===== src/rtl/gpi_periph_if.sv =====
// ---------------------------------------------------------------------------
// gpi_periph_if
// CPU data-bus bundle for the general-purpose input peripheral.
//   address  : byte address from the CPU
//   data_in  : store data from the CPU
//   write    : store strobe
//   width    : byte-lane enables for stores
//   data_out : registered read data (zero when the block is not selected)
//   irq      : level interrupt
// master = CPU side, slave = peripheral side.
// ---------------------------------------------------------------------------
interface gpi_periph_if;
    logic [9:0]  address;
    logic [31:0] data_in;
    logic        write;
    logic [3:0]  width;
    logic [31:0] data_out;
    logic        irq;

    modport master (
        output address, data_in, write, width,
        input  data_out, irq
    );

    modport slave (
        input  address, data_in, write, width,
        output data_out, irq
    );
endinterface


===== src/rtl/gpi_periph.sv =====
// ---------------------------------------------------------------------------
// gpi_periph
// Memory-mapped general-purpose input block. Synchronises WIDTH external
// pins, keeps sticky rising/falling edge flags and drives a maskable level
// interrupt. Read data is zero whenever the block is not addressed so it can
// be OR-ed onto the CPU read bus.
//
// Register map (offset = address[3:2]):
//   0x0 STATE    RO    debounced pin state
//   0x4 RISE     RW1C  sticky rising-edge flags
//   0x8 FALL     RW1C  sticky falling-edge flags
//   0xC IRQ_MASK RW    per-bit interrupt enable
//
// Ports:
//   clk   : system clock, rising edge
//   reset : synchronous active-high reset
//   pins  : asynchronous external inputs (WIDTH bits)
//   bus   : gpi_periph_if.slave (address, data_in, write, width,
//           data_out, irq)
//
// Optional feature: define GPI_DEBOUNCE_EN to add a per-bit debounce counter
// (DEBOUNCE_CYCLES stable cycles required before STATE changes). Without it
// STATE follows the second synchroniser flop directly.
// ---------------------------------------------------------------------------
module gpi_periph #(
    parameter int          WIDTH           = 8,
    parameter logic [9:0]  BASE_ADDR       = 10'h3E0,
    parameter int          DEBOUNCE_CYCLES = 16
) (
    input  logic             clk,
    input  logic             reset,
    input  logic [WIDTH-1:0] pins,
    gpi_periph_if.slave      bus
);

    logic             sel;
    logic [1:0]       offset;
    logic             wr_en;
    logic [31:0]      lane_mask;
    logic [WIDTH-1:0] lane_bits;
    logic [WIDTH-1:0] wr_bits;

    logic [WIDTH-1:0] sync1_reg;
    logic [WIDTH-1:0] sync2_reg;
    logic [WIDTH-1:0] state_reg;
    logic [WIDTH-1:0] state_next;
    logic [WIDTH-1:0] rise_reg;
    logic [WIDTH-1:0] fall_reg;
    logic [WIDTH-1:0] mask_reg;
    logic [WIDTH-1:0] rise_ev;
    logic [WIDTH-1:0] fall_ev;
    logic [WIDTH-1:0] rise_clr;
    logic [WIDTH-1:0] fall_clr;
    logic [31:0]      rd_val;
    logic [31:0]      data_out_reg;
    logic             irq_reg;
    logic [1:0]       arm_cnt_reg;
    logic             armed_reg;

    assign sel    = (bus.address[9:4] == BASE_ADDR[9:4]);
    assign offset = bus.address[3:2];
    assign wr_en  = sel && bus.write;

    // Expand the 4 byte-lane enables into a 32-bit bit mask.
    for (genvar gi = 0; gi < 4; gi++) begin : g_lane
        assign lane_mask[gi*8 +: 8] = {8{bus.width[gi]}};
    end

    assign lane_bits = lane_mask[WIDTH-1:0];
    assign wr_bits   = bus.data_in[WIDTH-1:0] & lane_bits;
    assign rise_clr  = (wr_en && offset == 2'd1) ? wr_bits : '0;
    assign fall_clr  = (wr_en && offset == 2'd2) ? wr_bits : '0;

    // Arming: the first three edges after reset let the synchroniser fill
    // with the real pin levels so pins held high through reset do not
    // register as rising edges.
    always_ff @(posedge clk) begin
        if (reset) begin
            arm_cnt_reg <= 2'd0;
            armed_reg   <= 1'b0;
        end else if (!armed_reg) begin
            if (arm_cnt_reg == 2'd2)
                armed_reg <= 1'b1;
            else
                arm_cnt_reg <= arm_cnt_reg + 2'd1;
        end
    end

`ifdef GPI_DEBOUNCE_EN
    localparam int             CNT_W    = $clog2(DEBOUNCE_CYCLES + 1);
    localparam logic [CNT_W-1:0] CNT_LAST = CNT_W'(DEBOUNCE_CYCLES - 1);

    for (genvar gi = 0; gi < WIDTH; gi++) begin : g_db
        logic [CNT_W-1:0] cnt_reg;
        logic             differ;

        assign differ = sync2_reg[gi] ^ state_reg[gi];

        // The toggle happens on the edge where the counter already shows
        // DEBOUNCE_CYCLES-1 and the input still differs, i.e. after
        // DEBOUNCE_CYCLES consecutive differing cycles.
        assign state_next[gi] = !armed_reg                   ? sync2_reg[gi] :
                                (differ && cnt_reg == CNT_LAST) ? sync2_reg[gi] :
                                state_reg[gi];

        always_ff @(posedge clk) begin
            if (reset || !armed_reg || !differ)
                cnt_reg <= '0;
            else if (cnt_reg == CNT_LAST)
                cnt_reg <= '0;
            else
                cnt_reg <= cnt_reg + 1'b1;
        end
    end
`else
    assign state_next = sync2_reg;
`endif

    assign rise_ev = state_next & ~state_reg & {WIDTH{armed_reg}};
    assign fall_ev = ~state_next & state_reg & {WIDTH{armed_reg}};

    always_comb begin
        rd_val = '0;
        case (offset)
            2'd0:    rd_val[WIDTH-1:0] = state_reg;
            2'd1:    rd_val[WIDTH-1:0] = rise_reg;
            2'd2:    rd_val[WIDTH-1:0] = fall_reg;
            default: rd_val[WIDTH-1:0] = mask_reg;
        endcase
    end

    always_ff @(posedge clk) begin
        if (reset) begin
            sync1_reg    <= '0;
            sync2_reg    <= '0;
            state_reg    <= '0;
            rise_reg     <= '0;
            fall_reg     <= '0;
            mask_reg     <= '0;
            data_out_reg <= '0;
            irq_reg      <= 1'b0;
        end else begin
            sync1_reg <= pins;
            sync2_reg <= sync1_reg;
            state_reg <= state_next;
            // New events are OR-ed in after the clear so a simultaneous
            // event wins over a write-1-to-clear.
            rise_reg  <= (rise_reg & ~rise_clr) | rise_ev;
            fall_reg  <= (fall_reg & ~fall_clr) | fall_ev;
            if (wr_en && offset == 2'd3)
                mask_reg <= (mask_reg & ~lane_bits) | wr_bits;
            irq_reg      <= |((rise_reg | fall_reg) & mask_reg);
            data_out_reg <= (sel && !bus.write) ? rd_val : 32'd0;
        end
    end

    assign bus.data_out = data_out_reg;
    assign bus.irq      = irq_reg;

    // Address byte offset, upper data bits and upper lane bits carry no
    // meaning for this block.
    logic unused_bits;
    assign unused_bits = ^{bus.address[1:0], bus.data_in, lane_mask,
                           (DEBOUNCE_CYCLES > 0)};

endmodule


===== src/flat_wrapper.sv =====
// flat-port wrapper written by rule: the top's interface ports become plain ports
module gpi_periph_flat 
#(
    parameter int          WIDTH           = 8,
    parameter logic [9:0]  BASE_ADDR       = 10'h3E0,
    parameter int          DEBOUNCE_CYCLES = 16
)
  (clk, reset, pins, bus_address, bus_data_in, bus_write, bus_width, bus_data_out, bus_irq);
  gpi_periph_if bus_i ();
  input  logic clk;
  input  logic reset;
  input  logic [WIDTH-1:0] pins;
  input wire logic [$bits(bus_i.address)-1:0] bus_address;
  input wire logic [$bits(bus_i.data_in)-1:0] bus_data_in;
  input wire logic [$bits(bus_i.write)-1:0] bus_write;
  input wire logic [$bits(bus_i.width)-1:0] bus_width;
  output wire logic [$bits(bus_i.data_out)-1:0] bus_data_out;
  output wire logic [$bits(bus_i.irq)-1:0] bus_irq;
  assign bus_i.address = bus_address;
  assign bus_i.data_in = bus_data_in;
  assign bus_i.write = bus_write;
  assign bus_i.width = bus_width;
  assign bus_data_out = bus_i.data_out;
  assign bus_irq = bus_i.irq;
  gpi_periph #(.WIDTH(WIDTH), .BASE_ADDR(BASE_ADDR), .DEBOUNCE_CYCLES(DEBOUNCE_CYCLES)) u_core (.clk(clk), .reset(reset), .pins(pins), .bus(bus_i));
endmodule

===== config.mk =====
export PLATFORM = ihp-sg13g2
export DESIGN_NAME = gpi_periph_flat
export DESIGN_NICKNAME = d
export VERILOG_FILES = /design/src/rtl/gpi_periph_if.sv /design/src/rtl/gpi_periph.sv /design/src/flat_wrapper.sv
export SDC_FILE = /design/constraint.sdc
export NUM_CORES = 1
export LEC_CHECK = 0
export ABC_AREA = 1
export BUFFER_PORTS_ARGS = -buffer_cell sg13g2_buf_2
export CORE_UTILIZATION = 56
export DETAILED_ROUTE_END_ITERATION = 12
export PLACE_DENSITY = 0.87
export SETUP_SLACK_MARGIN = 0.3
export SYNTH_ARGS = -nofsm -noshare
export SYNTH_HDL_FRONTEND = slang
export SYNTH_SLANG_ARGS = --single-unit

===== constraint.sdc =====
create_clock -name clk -period 1.6 [get_ports clk]
set_input_delay 0 -clock clk [delete_from_list [all_inputs] [get_ports clk]]
set_output_delay 0 -clock clk [all_outputs]
set_load 0.005 [all_outputs]

# Yosys cells after proc, flatten, opt, wreduce, memory -nomap -nowiden
# Index checks and enable logic that the tools add are counted.
[word_totals] input_bits=57 n_memories=0 latchBits=0 mem_bits_rw=0 register_bits=84 rom_bits=0
[classes] n_mul=0 n_reduce_logical=10 muxes=5 add_sub_neg=1 div=0 bitwise=21 n_shift=0 eq_ne=5 magnitude_cmp=0
[op_table] op="$and A8 B8 Y8" count=9
[op_table] op="$not A8 Y8" count=5
[op_table] op="$or A8 B8 Y8" count=4
[op_table] op="$pmux W8 S3" count=1
[op_table] op="$mux W8" count=2
[op_table] op="$reduce_or A8 Y1" count=1
[op_table] op="$eq A2 B2 Y1 const B" count=3
[op_table] op="$eq A6 B6 Y1 const B" count=1
[op_table] op="$logic_and A1 B1 Y1" count=5
[op_table] op="$not A1 Y1" count=3
[op_table] op="$add A2 B1 Y2 const B" count=1
[op_table] op="$eq A2 B1 Y1 const B" count=1
[op_table] op="$logic_not A2 Y1" count=1
[op_table] op="$mux W1" count=2
[op_table] op="$reduce_and A2 Y1" count=1
[op_table] op="$reduce_or A2 Y1" count=1
[op_table] op="$logic_not A1 Y1" count=1

# Depth between registers and ports, before layout
# Gate-level depths: netlist of the first run.
[logic_depth] word_depth=7 depth_mapped=9

# Least setup slack after synthesis of the first run
# OpenSTA, ideal clock, no wires.
[synth_path] path_type="input to register" startpoint="input port bus_address[5]" endpoint="register u_core.mask_reg[6]" path_stages=8 slack_ps=797 t_arrival_ps=682 path_cell_list="nand2_1 nor3_2 nand4_1 buf_4 buf_8 nand2_1 nand2_1 nor2_1"
[synth_between] elab_chain_cells=3
[synth_lines] element="start: declaration" line_no="flat_wrapper.sv:13" rtl="input wire logic [$bits(bus_i.address)-1:0] bus_address;"
[synth_lines] element="$eq A6 B6 Y1" line_no="gpi_periph.sv:60" rtl="assign sel = (bus.address[9:4] == BASE_ADDR[9:4]);"
[synth_lines] element="$logic_and A1 B1 Y1" line_no="gpi_periph.sv:62" rtl="assign wr_en = sel && bus.write;"
[synth_lines] element="$logic_and A1 B1 Y1" line_no="gpi_periph.sv:150" rtl="if (wr_en && offset == 2'd3)"
[synth_lines] element="end signal: assignment" line_no="gpi_periph.sv:151" rtl="mask_reg <= (mask_reg & ~lane_bits) | wr_bits;"
[synth_lines] element="end: declaration" line_no="gpi_periph.sv:49" rtl="logic [WIDTH-1:0] mask_reg;"
# Every way passes these cells.
# A chain may end at the register's enable or synchronous reset.

# Final worst setup path of the first run
[layout_path] startpoint="input port reset" endpoint="register u_core.rise_reg[3]"
[layout_lines] element="start: declaration" line_no="flat_wrapper.sv:11" rtl="input logic reset;"
[layout_lines] element="end signal: assignment" line_no="gpi_periph.sv:148" rtl="rise_reg <= (rise_reg & ~rise_clr) | rise_ev;"
[layout_lines] element="end: declaration" line_no="gpi_periph.sv:47" rtl="logic [WIDTH-1:0] rise_reg;"
# No word-level cell between the ends.

==> implementation parameters, run 1 <==
Parameter                              Value

Status
  Outcome    finished, violations left
  Violations in the final reports    max-fanout violations

STA
  Number of slew-limit violations in the final report    0
  Number of setup violations in the final report    0
  Worst slew slack as a fraction of its limit    86.0%
  Highest achievable clock rate    1.12 GHz
  Period utilisation layout    55.7%
  Post-layout min period    0.891 ns
  Pins over their fanout limit    1
  Minimum hold slack    0.00691 ns
  Total count of hold-check failures in the final report    0
  Setup TNS    0 ns
  Setup Skew    0.00296 ns
  RSZ-0062 raised after global routing    false
  Slew at the pin closest to its max-slew limit    0.352 ns

Worst setup path
  Critical Path Source Type    input pin
  Crit. End Element    register
  Crit path required time    1.80 ns
  Crit path arrival time    1.09 ns
  Setup Crit Path Kind    input pin to register
  Largest driver fanout on the critical path    8

Detailed routing
  Metal4 wire length    298 µm
  Amount of wire on Metal3 after detailed routing    3.53 mm
  Total iterations of the first detailed-routing run    4
  Routed via count divided by cell count    4.98
  DRC    0
  DRC marker count from the first detailed-route iteration    131
  Count of vias placed by the detailed router    ~2200
  Total wirelength of the detailed-routed design    8.34 mm
  Routed length per instance    18.6 µm
  Number of nets with antenna violations after routing    0
  Wire length on Metal2    ~4.5 mm

Hold path
  Worst min-delay path category    input pin to register

Run
  Maximum capacitance violations    0

Clock network
  Maximum buffer depth of the clock tree    2
  Root buffer selected by CTS    sg13g2_buf_4
  CTS tree    done
  Clock slew at the register clock pins of the worst setup and hold paths    0.03 ns
  Setup Fix Bufs, Post-CTS    0
  CTS H-Tree Depth    4
  Total CTS buffers    17
  Source-to-sink clock delay at the later pin of the worst-skew pair    ~0.32 ns
  Number of clock sinks    60

Finish
  Fill cell count    between 300 and 400
  # diodes    0
  Post-layout net count    between 500 and 600
  Share of layout cells above drive strength 1    12.0%
  Final cell utilization of the core    75.8%
  Growth of design area from synthesis to finish    28.9%

Global route
  Total congestion overflow    0
  Total Routing Usage GR    7.12%
  Maximum number of pins on one net before global-route repair    17
  Number of antenna violations at the first check in global routing    0
  Vias in the first global route    2261
  Global-route wire length before repair    between 10 and 15 mm

Place
  Placer's final routability congestion estimate    0.542
  Port Buf Inserts    36
  Detailed placer's ending HPWL    6.45 mm

Die
  Die X-Extent    130 µm
  Height of the chip    between 100 and 150 µm
  # rows    24
  Core Footprint    0.00858 mm²
  Number of tap cells inserted    0
  Die area    ~0.017 mm²
  Top-level port count    90
  Initial core utilization    58.8%

Logic synthesis
  Area fraction of the dominant cell type after synthesis    58.3%
  Post-synth top area cell    sg13g2_dfrbpq_1
  Warnings, synthesis    1
  Yosys cell types    19
  Cell types with the highest counts after synthesis    60 x sg13g2_dfrbpq_1, 44 x sg13g2_nand2_1, 38 x sg13g2_buf_1
  Mean area per synthesized cell    16.2 µm²
  Portion of the post-synthesis area used by sequential elements    between 50% and 60%
  Cell with the most instances after synthesis    sg13g2_dfrbpq_1
  Top cells by area in the synthesized netlist    sg13g2_dfrbpq_1 58%, sg13g2_nand2_1 6.3%, sg13g2_buf_1 5.5%, sg13g2_a21oi_1 4.7%, sg13g2_nor2_1 4.0%
  Netlist Area Pre-Place    0.00504 mm²
  Flip-flop and latch count after synthesis    60
  Synth Flop Type    sg13g2_dfrbpq_1
  Number of cells produced by synthesis    311

Pwr
  Internal power of the cells    around 3 mW
  Largest voltage drop on the vdd net    5.93 mV
  Leakage power    167 nW
  Net switching power of the design    0.547 mW
  Comb power frac    6.0%
  Switching share of total power    15.6%
  Clock network fraction of design power    approximately 33%
  Cell Pwr Density    539 mW/mm²
  Overall power of the completed layout    3.51 mW
  Seq pwr share    between 60% and 70%
[routing by layer]
layer | part of all wire (%) | vias to the layer above | GRT usage, %
Metal5 | 0 | - | 0
Metal4 | 3.6 | 0 | 0
Metal3 | 42 | 60 | 10.5
Metal2 | 54 | 926 | 19.1
Metal1 | - | 1248 | -
[final cells by class]
cell class | instances | area (µm²) | share of cell area, %
timing repair buffer | 75 | 764 | 11.7
tie | 84 | 610 | 9.38
clock buffer | 17 | 392 | 6.03
clock inverter | 4 | 21.8 | 0.335
sequential | 60 | 2940 | 45.2
multi-input combinational | 181 | 1620 | 25.0
inverter | 28 | 152 | 2.34
[logic make-up after synthesis]
group,synth area share [%]
xor gates and xnor gates,0.288
other,0.288
and+or+nand+nor,22.1
AOI/OAI and AO/OA,9.74
DFF,58.3
buffers and inverters,9.25
[critical path: stages]
cell,delay [ns]
sg13g2_dlygate4sd3_1,0.34
sg13g2_buf_2,0.08
sg13g2_buf_1,0.14
sg13g2_buf_1,0.16
sg13g2_buf_1,0.14
sg13g2_buf_1,0.17
sg13g2_a21oi_1,0.06
[per-stage QoR]
step	instances	worst slack (ns)	instance area (µm²)
detailed placement	411	0.647	5810
global placement	411	0.675	5810
global route	449	0.622	6500
finish	449	0.709	6500
floorplan	393	0.797	5640
CTS	449	0.701	6500
[power groups by stage]
| stage | clock (mW) | combinational (mW) | sequential, mW |
|---|---|---|---|
| after global placement | 0 | 0.170 | 2.15 |
| final | 1.16 | 0.209 | 2.13 |
| after global routing | 1.25 | 0.239 | 2.14 |
| after floorplan | 0 | 0.141 | 2.14 |
| after CTS | 1.19 | 0.204 | 2.13 |
| after detailed placement | 0 | 0.177 | 2.15 |
[cell usage in the layout, fill, tap and decap left out]
cell	netlist	layout
sg13g2_dfrbpq_1	60	60
sg13g2_a21oi_1	26	26
sg13g2_dlygate4sd3_1	0	17
sg13g2_buf_4	1	1
sg13g2_nor2_1	28	28
sg13g2_nand4_1	18	18
sg13g2_o21ai_1	9	9
sg13g2_a22oi_1	16	16
sg13g2_inv_1	28	32
sg13g2_tiehi	1	60
sg13g2_buf_8	1	16
sg13g2_buf_1	38	22
sg13g2_nand3_1	10	10
sg13g2_xnor2_1	1	1
sg13g2_buf_2	0	36
sg13g2_nor3_2	1	1
sg13g2_nand2_1	44	44
sg13g2_tielo	1	24
sg13g2_or3_1	1	1
sg13g2_nand3b_1	9	9
sg13g2_nor2b_1	18	18
[worst paths after layout]
kind,startpoint,endpoint,slack [ns],cells past startpoint
hold / removal,bus_write,u_core.bus.data_out[0],0.007,3
hold reg to reg,u_core.sync1_reg[1],u_core.state_next[1],0.26,1
setup reg to reg,u_core.rise_reg[6],u_core.bus.irq,0.86,4
setup / recovery,reset,u_core.rise_reg[3],0.71,7
[timing repair]
action,CTS,global route
endpoints found under the hold margin,22,0
hold buffers,17,0
endpoints found under the setup margin,0,0
gates resized for setup,0,0
No activity file was read; power rests on OpenSTA's default activity.
==> run 2: changes to the inputs <==
Settings changed: ABC_AREA 1 to 0, CORE_UTILIZATION 56 to 52, PLACE_DENSITY 0.87 to 0.81.
Clock period 1.6 ns to 0.85 ns, I/O delays scaled along.
==> run 2 against run 1 <==
  * The run ends with negative hold slack, max-fanout violations unresolved
  * Worst setup slack lost 0.68 ns
  * Sequential share of layout area is 3.3 points lower
  * Non-clock buffer count is 27 higher
  * Core utilization is 0.53 points higher
  * Global-route usage is 0.40 points higher
  * Synthesized area up 1.5%
  * Synthesized cell count shrank 17%
  * Clock skew grew 0.0015 ns
  * Register-to-register slack worse by 0.83 ns
  * Critical path depth decreased by 3
  * Largest cell class unchanged
  * Largest power group unchanged
==> implementation parameters, run 2 <==
Parameter                              Value

Status
  Outcome    finished, violations left
  Violations in the final reports    negative hold slack, max-fanout violations

Place
  Port Buf Inserts    36
  Detailed placer's ending HPWL    6.49 mm
  Inst Count DP    366
  Worst slack at placement    -0.0436 ns
  Placer's final routability congestion estimate    approximately 0.47

STA
  Number of slew-limit violations in the final report    0
  Setup TNS    0 ns
  Slew at the pin closest to its max-slew limit    0.194 ns
  Period utilisation layout    96.8%
  RSZ-0062 raised after global routing    true
  Pins over their fanout limit    1
  Post-layout min period    0.823 ns
  Minimum hold slack    -0.00828 ns
  Setup Skew    0.00449 ns
  Number of setup violations in the final report    0
  Highest achievable clock rate    1.22 GHz
  Total count of hold-check failures in the final report    5
  Worst slew slack as a fraction of its limit    92.3%
  Worst-case setup margin in the final layout    0.0272 ns

Clock network
  Root buffer selected by CTS    sg13g2_buf_4
  Maximum buffer depth of the clock tree    2
  Post-CTS Hold Fix Bufs    23
  Source-to-sink clock delay at the later pin of the worst-skew pair    0.33 ns
  CTS H-Tree Depth    4
  Number of clock sinks    60
  Clock slew at the register clock pins of the worst setup and hold paths    0.03 ns
  CTS tree    done
  Total CTS buffers    17

Detailed routing
  Amount of wire on Metal3 after detailed routing    3.49 mm
  Total wirelength of the detailed-routed design    9.65 mm
  Count of vias placed by the detailed router    2140
  Routed via count divided by cell count    5.00
  Metal4 wire length    345 µm
  Number of nets with antenna violations after routing    0
  DRC marker count from the first detailed-route iteration    123
  DRC    0
  Wire length on Metal2    5.82 mm
  Total iterations of the first detailed-routing run    4
  Routed length per instance    22.5 µm

Logic synthesis
  Warnings, synthesis    1
  Portion of the post-synthesis area used by sequential elements    between 50% and 60%
  Yosys cell types    23
  Top cells by area in the synthesized netlist    sg13g2_dfrbpq_1 57%, sg13g2_nor2b_1 7.3%, sg13g2_mux4_1 6.0%, sg13g2_buf_1 5.0%, sg13g2_a221oi_1 4.3%
  Netlist Area Pre-Place    a little over 0.005 mm²
  Cell types with the highest counts after synthesis    60 x sg13g2_dfrbpq_1, 41 x sg13g2_nor2b_1, 35 x sg13g2_buf_1
  Area fraction of the dominant cell type after synthesis    57.4%
  Synth Flop Type    sg13g2_dfrbpq_1
  Post-synth top area cell    sg13g2_dfrbpq_1
  Cell with the most instances after synthesis    sg13g2_dfrbpq_1
  Mean area per synthesized cell    19.8 µm²
  Flip-flop and latch count after synthesis    60
  Number of cells produced by synthesis    258

Pwr
  Switching share of total power    16.1%
  Seq pwr share    59.0%
  Cell Pwr Density    between 900 and 1000 mW/mm²
  Net switching power of the design    1.11 mW
  Clock network fraction of design power    32.1%
  Largest voltage drop on the vdd net    between 7 and 8 mV
  Leakage power    ~190 nW
  Internal power of the cells    5.78 mW
  Comb power frac    approximately 8.9%

Worst setup path
  Critical Path Source Type    register
  Buf+Inv Stages, Crit Path    2
  Crit path arrival time    1.00 ns
  Cell family with most CP delay    flip-flops
  Source of the critical timing path    u_core.armed_reg
  Critical-path top delay cell    sg13g2_dfrbpq_2
  Crit. End Element    register
  Largest driver fanout on the critical path    8
  Origin of the critical flop-to-flop path    u_core.armed_reg
  Crit path required time    1.03 ns
  Ordered cell list for the critical path    buf_8 > nand3b_1 > buf_1 > a221oi_1
  Setup Crit Path Kind    register to register
  Delay of the slowest cell on the worst path    0.21 ns

Global route
  Total congestion overflow    0
  Vias in the first global route    2230
  Number of antenna violations at the first check in global routing    0
  Total Routing Usage GR    7.52%
  Global-route wire length before repair    14.4 mm
  Maximum number of pins on one net before global-route repair    17

Die
  Height of the chip    134 µm
  Die X-Extent    134 µm
  Number of tap cells inserted    0
  Core Footprint    0.00934 mm²
  Top-level port count    90
  # rows    25
  Initial core utilization    54.8%
  Die area    0.0180 mm²

Hold path
  Worst min-delay path category    input pin to register
  Source of the worst hold timing path    bus_address[7]

Run
  Maximum capacitance violations    0

Finish
  Fill cell count    371
  Most frequent cells in the layout    60 x sg13g2_tiehi, 37 x sg13g2_buf_2, 34 x sg13g2_nor2b_1, 32 x sg13g2_dfrbpq_1, 31 x sg13g2_buf_1
  Final instance count without filler cells    428
  Most common cell after layout, fill and taps aside    sg13g2_tiehi
  # diodes    0
  Growth of design area from synthesis to finish    39.3%
  Share of layout cells above drive strength 1    25.0%
  Post-layout net count    483
-- run 2: changes by cell type after synthesis, sizes merged, moves of 10 or more --
cell	change
a22oi	-16
a221oi	+15
nor2	-25
inv	-12
and2	+23
nor2b	+23
nand4	-17
a21oi	-23
nand3	-10
nand2	-41
-- run 2: stage by stage --
stage          total power [mW]  hold slack, ns  cell area (µm²)  util [%]
4_1_cts                    6.89         -0.0171             7010      75.0
6_report                   6.88        -0.00828             7130      76.3
2_1_floorplan              4.44          0.0901             5750         -
5_1_grt                    7.14         -0.0121             7130      76.3
3_5_place_dp               4.55           0.153             6080      65.1
3_3_place_gp               4.54           0.152             6080      65.1
-- run 2: layout make-up --
type / instances / area, µm² / share of cell area, %
timing repair buffer: 102 / 1170 / 16.4
multi-input combinational: 145 / 1860 / 26.1
sequential: 60 / 2990 / 41.9
clock buffer: 17 / 392 / 5.50
inverter: 16 / 87.1 / 1.22
clock inverter: 4 / 21.8 / 0.305
tie: 84 / 610 / 8.55
-- run 2: path summary, 6_finish.rpt --
kind	to	slack (ns)	cells past startpoint
max reg2reg	u_core.fall_reg[0]	0.03	4
min reg2reg	u_core.state_next[1]	0.25	1
min	u_core.bus.data_out[4]	-0.008	5
max	u_core.fall_reg[0]	0.03	4
-- run 2: worst register-to-register path, stage delays in order, from the launching register on --
cell,delay (ns)
sg13g2_dfrbpq_2,0.21
sg13g2_buf_8,0.09
sg13g2_nand3b_1,0.09
sg13g2_buf_1,0.10
sg13g2_a221oi_1,0.17
-- run 2: layer usage --
metal / vias to the layer above / share of wire [%] / global-route usage, %
Metal5: - / 0 / 0
Metal4: 0 / 3.6 / 0.287
Metal3: 72 / 36 / 10.7
Metal2: 890 / 60 / 20.3
Metal1: 1178 / - / -
-- run 2: cells by family (layout without fill, tap and decap cells) --
kind of cell,after synthesis,after routing,share of synthesized area (%)
other,2,84,0.283
flip-flops,60,60,57.4
AND/OR/NAND/NOR,101,101,20.2
multiplexers,16,16,8.79
AO/OA/AOI/OAI,27,27,6.38
buffers and inverters,51,139,6.66
XOR/XNOR,1,1,0.283
-- run 2: power by group through the flow --
| stage | clock, mW | sequential, mW | combinational, mW |
|---|---|---|---|
| 6_report | 2.21 | 4.06 | 0.610 |
| 5_1_grt | 2.40 | 4.07 | 0.667 |
| 4_1_cts | 2.26 | 4.05 | 0.584 |
| 3_5_place_dp | 0 | 4.08 | 0.475 |
| 3_3_place_gp | 0 | 4.07 | 0.462 |
| 2_1_floorplan | 0 | 4.06 | 0.382 |
-- run 2: what timing repair did --
action,in CTS,in global routing
setup endpoints to repair,37,44
setup buffers,10,8
endpoints found under the hold margin,41,7
pin swaps,28,19
gates resized for setup,25,18
==> run 3: changes to the inputs <==
Settings changed: GPL_ROUTABILITY_DRIVEN from default to 0, PLACE_DENSITY 0.81 to 0.78.
==> run 3 against run 2 <==
  * The run ends with max-fanout violations unresolved
  * Sequential share of layout area is 0.65 points higher
  * Die area stayed put
  * Critical path depth stayed put
  * First-iteration DRC count is 41% higher
  * Cell area is 1.4% lower
  * Power is 0.26% higher
  * Core utilization is 1.1 points lower
  * Via count is 2.7% lower
  * Clock power hardly changed
  * Largest cell class unchanged
  * Largest power group unchanged
==> implementation parameters, run 3 (synthesized netlist as in run 2, its figures left out) <==
Parameter                              Value

STA
  Number of setup violations in the final report    0
  Total count of hold-check failures in the final report    0
  Slew at the pin closest to its max-slew limit    roughly 0.19 ns
  Post-layout min period    0.847 ns
  RSZ-0062 raised after global routing    true
  Worst slew slack as a fraction of its limit    between 90 and 100%
  Pins over their fanout limit    1
  Highest achievable clock rate    1.18 GHz
  Number of slew-limit violations in the final report    0
  Setup Skew    0.00349 ns
  Setup TNS    0 ns
  Worst-case setup margin in the final layout    0.00251 ns
  Minimum hold slack    0.0118 ns
  Period utilisation layout    roughly 100%

Global route
  Total congestion overflow    0
  Vias in the first global route    between 2000 and 2500
  Global-route wire length before repair    approximately 15 mm
  Maximum number of pins on one net before global-route repair    17
  Total Routing Usage GR    7.66%
  Number of antenna violations at the first check in global routing    0

Finish
  Post-layout net count    478
  Area taken by flip-flops and latches    0.00299 mm²
  Most common cell after layout, fill and taps aside    sg13g2_tiehi
  Most frequent cells in the layout    60 x sg13g2_tiehi, 43 x sg13g2_buf_2, 35 x sg13g2_nor2b_1, 30 x sg13g2_dfrbpq_1, 30 x sg13g2_dfrbpq_2
  Final cell utilization of the core    about three quarters
  Growth of design area from synthesis to finish    37.3%
  Fill cell count    roughly 400
  Multi-input gate area    0.00186 mm²
  Share of layout cells above drive strength 1    26.0%
  # diodes    0

Detailed routing
  DRC    0
  Metal4 wire length    242 µm
  Total iterations of the first detailed-routing run    4
  Total wirelength of the detailed-routed design    9.35 mm
  DRC marker count from the first detailed-route iteration    174
  Number of nets with antenna violations after routing    0
  Routed via count divided by cell count    between 4 and 5
  Wire length on Metal2    5.69 mm
  Routed length per instance    around 22 µm
  Amount of wire on Metal3 after detailed routing    3.42 mm
  Count of vias placed by the detailed router    2083

Die
  Die X-Extent    around 130 µm
  # rows    25
  Die area    roughly 0.018 mm²
  Top-level port count    90
  Number of tap cells inserted    0
  Core Footprint    0.00934 mm²
  Initial core utilization    a little over half
  Height of the chip    134 µm

Place
  Worst slack at placement    -0.0388 ns
  Detailed placer's ending HPWL    approximately 6.5 mm
  Port Buf Inserts    36

Pwr
  Largest voltage drop on the vdd net    11.6 mV
  Cell Pwr Density    982 mW/mm²
  Overall power of the completed layout    ~6.9 mW
  Leakage power    194 nW

Worst setup path
  Setup slack, reg-to-reg    0.003 ns
  Ordered cell list for the critical path    buf_8 > nand3b_1 > buf_1 > a221oi_1
  Critical Path Source Type    register
  Delay of the slowest cell on the worst path    0.23 ns
  Largest driver fanout on the critical path    5
  Setup Crit Path Kind    register to register
  Crit. End Element    register
  Cell family with most CP delay    flip-flops
  Worst Reg-to-Reg Cells    4
  Critical-path top delay cell    sg13g2_dfrbpq_2
  Crit path arrival time    between 1 and 1.5 ns
  Origin of the critical flop-to-flop path    u_core.armed_reg
  Crit path required time    between 1 and 1.5 ns
  Buf+Inv Stages, Crit Path    2
  End of the worst register-to-register path    u_core.fall_reg[5]

Clock network
  CTS H-Tree Depth    4
  Root buffer selected by CTS    sg13g2_buf_4
  CTS tree    done
  Source-to-sink clock delay at the later pin of the worst-skew pair    about 0.33 ns
  Clock slew at the register clock pins of the worst setup and hold paths    around 0.030 ns
  Total CTS buffers    17
  Number of clock sinks    60
  Maximum buffer depth of the clock tree    2

Hold path
  Hold worst-path end    u_core.rise_reg[6]
  Source of the worst hold timing path    bus_address[2]
  Worst hold path cell count    4
  Worst min-delay path category    input pin to register

Status
  Outcome    finished, violations left
  Violations in the final reports    max-fanout violations

Run
  Maximum capacitance violations    0
==> run 3: routing by layer <==
layer | up-vias | global-route usage [%] | part of all wire (%)
Metal4 | 0 | 0.235 | 2.6
Metal2 | 877 | 21.0 | 61
Metal1 | 1165 | - | -
Metal5 | - | 0 | 0
Metal3 | 41 | 10.7 | 37
==> run 3: layout make-up <==
cell class | count | area share [%]
Clock inverter | 4 | 0.310
Inverter | 16 | 1.24
Sequential cell | 60 | 42.6
Tie cell | 84 | 8.67
Timing Repair Buffer | 97 | 15.2
Multi-Input combinational cell | 145 | 26.5
Clock buffer | 17 | 5.57
==> run 3: stage by stage <==
stage / cell area [µm²] / cells
final: 7030 / 423
after global placement: 6060 / 368
after detailed placement: 6060 / 368
after floorplan: 5750 / 340
after CTS: 6920 / 414
after global routing: 7030 / 423
==> run 3: where the power goes <==
| part | internal (mW) | total, mW | switching [mW] |
|---|---|---|---|
| registers | 4.00 | 4.07 | 0.0717 |
| logic | 0.353 | 0.613 | 0.260 |
| clock network | 1.43 | 2.22 | 0.792 |
==> run 3: timing repair <==
action,4_1_cts,5_1_grt
hold endpoints to repair,34,0
pin swaps,15,14
gates resized for setup,27,17
hold buffers,21,0
setup buffers,4,9
setup endpoints to repair,40,42
==> run 3: worst max path at each step <==
stage | cells past startpoint | end | from | slack, ns
floorplan | 3 | u_core.mask_reg[0] | bus_write | -0.10
global placement | 6 | u_core.fall_reg[2] | bus_write | 0.03
detailed placement | 4 | u_core.rise_reg[0] | u_core.armed_reg | -0.04
CTS | 4 | u_core.rise_reg[0] | u_core.armed_reg | 0.02
global route | 4 | u_core.rise_reg[0] | u_core.armed_reg | -0.06
finish | 4 | u_core.fall_reg[5] | u_core.armed_reg | 0.003
==> run 3: worst min-delay path, stage by stage <==
cell             delay (ns)
sg13g2_buf_2           0.10
sg13g2_nand3b_1        0.06
sg13g2_nor4_1          0.05
sg13g2_o21ai_1         0.07
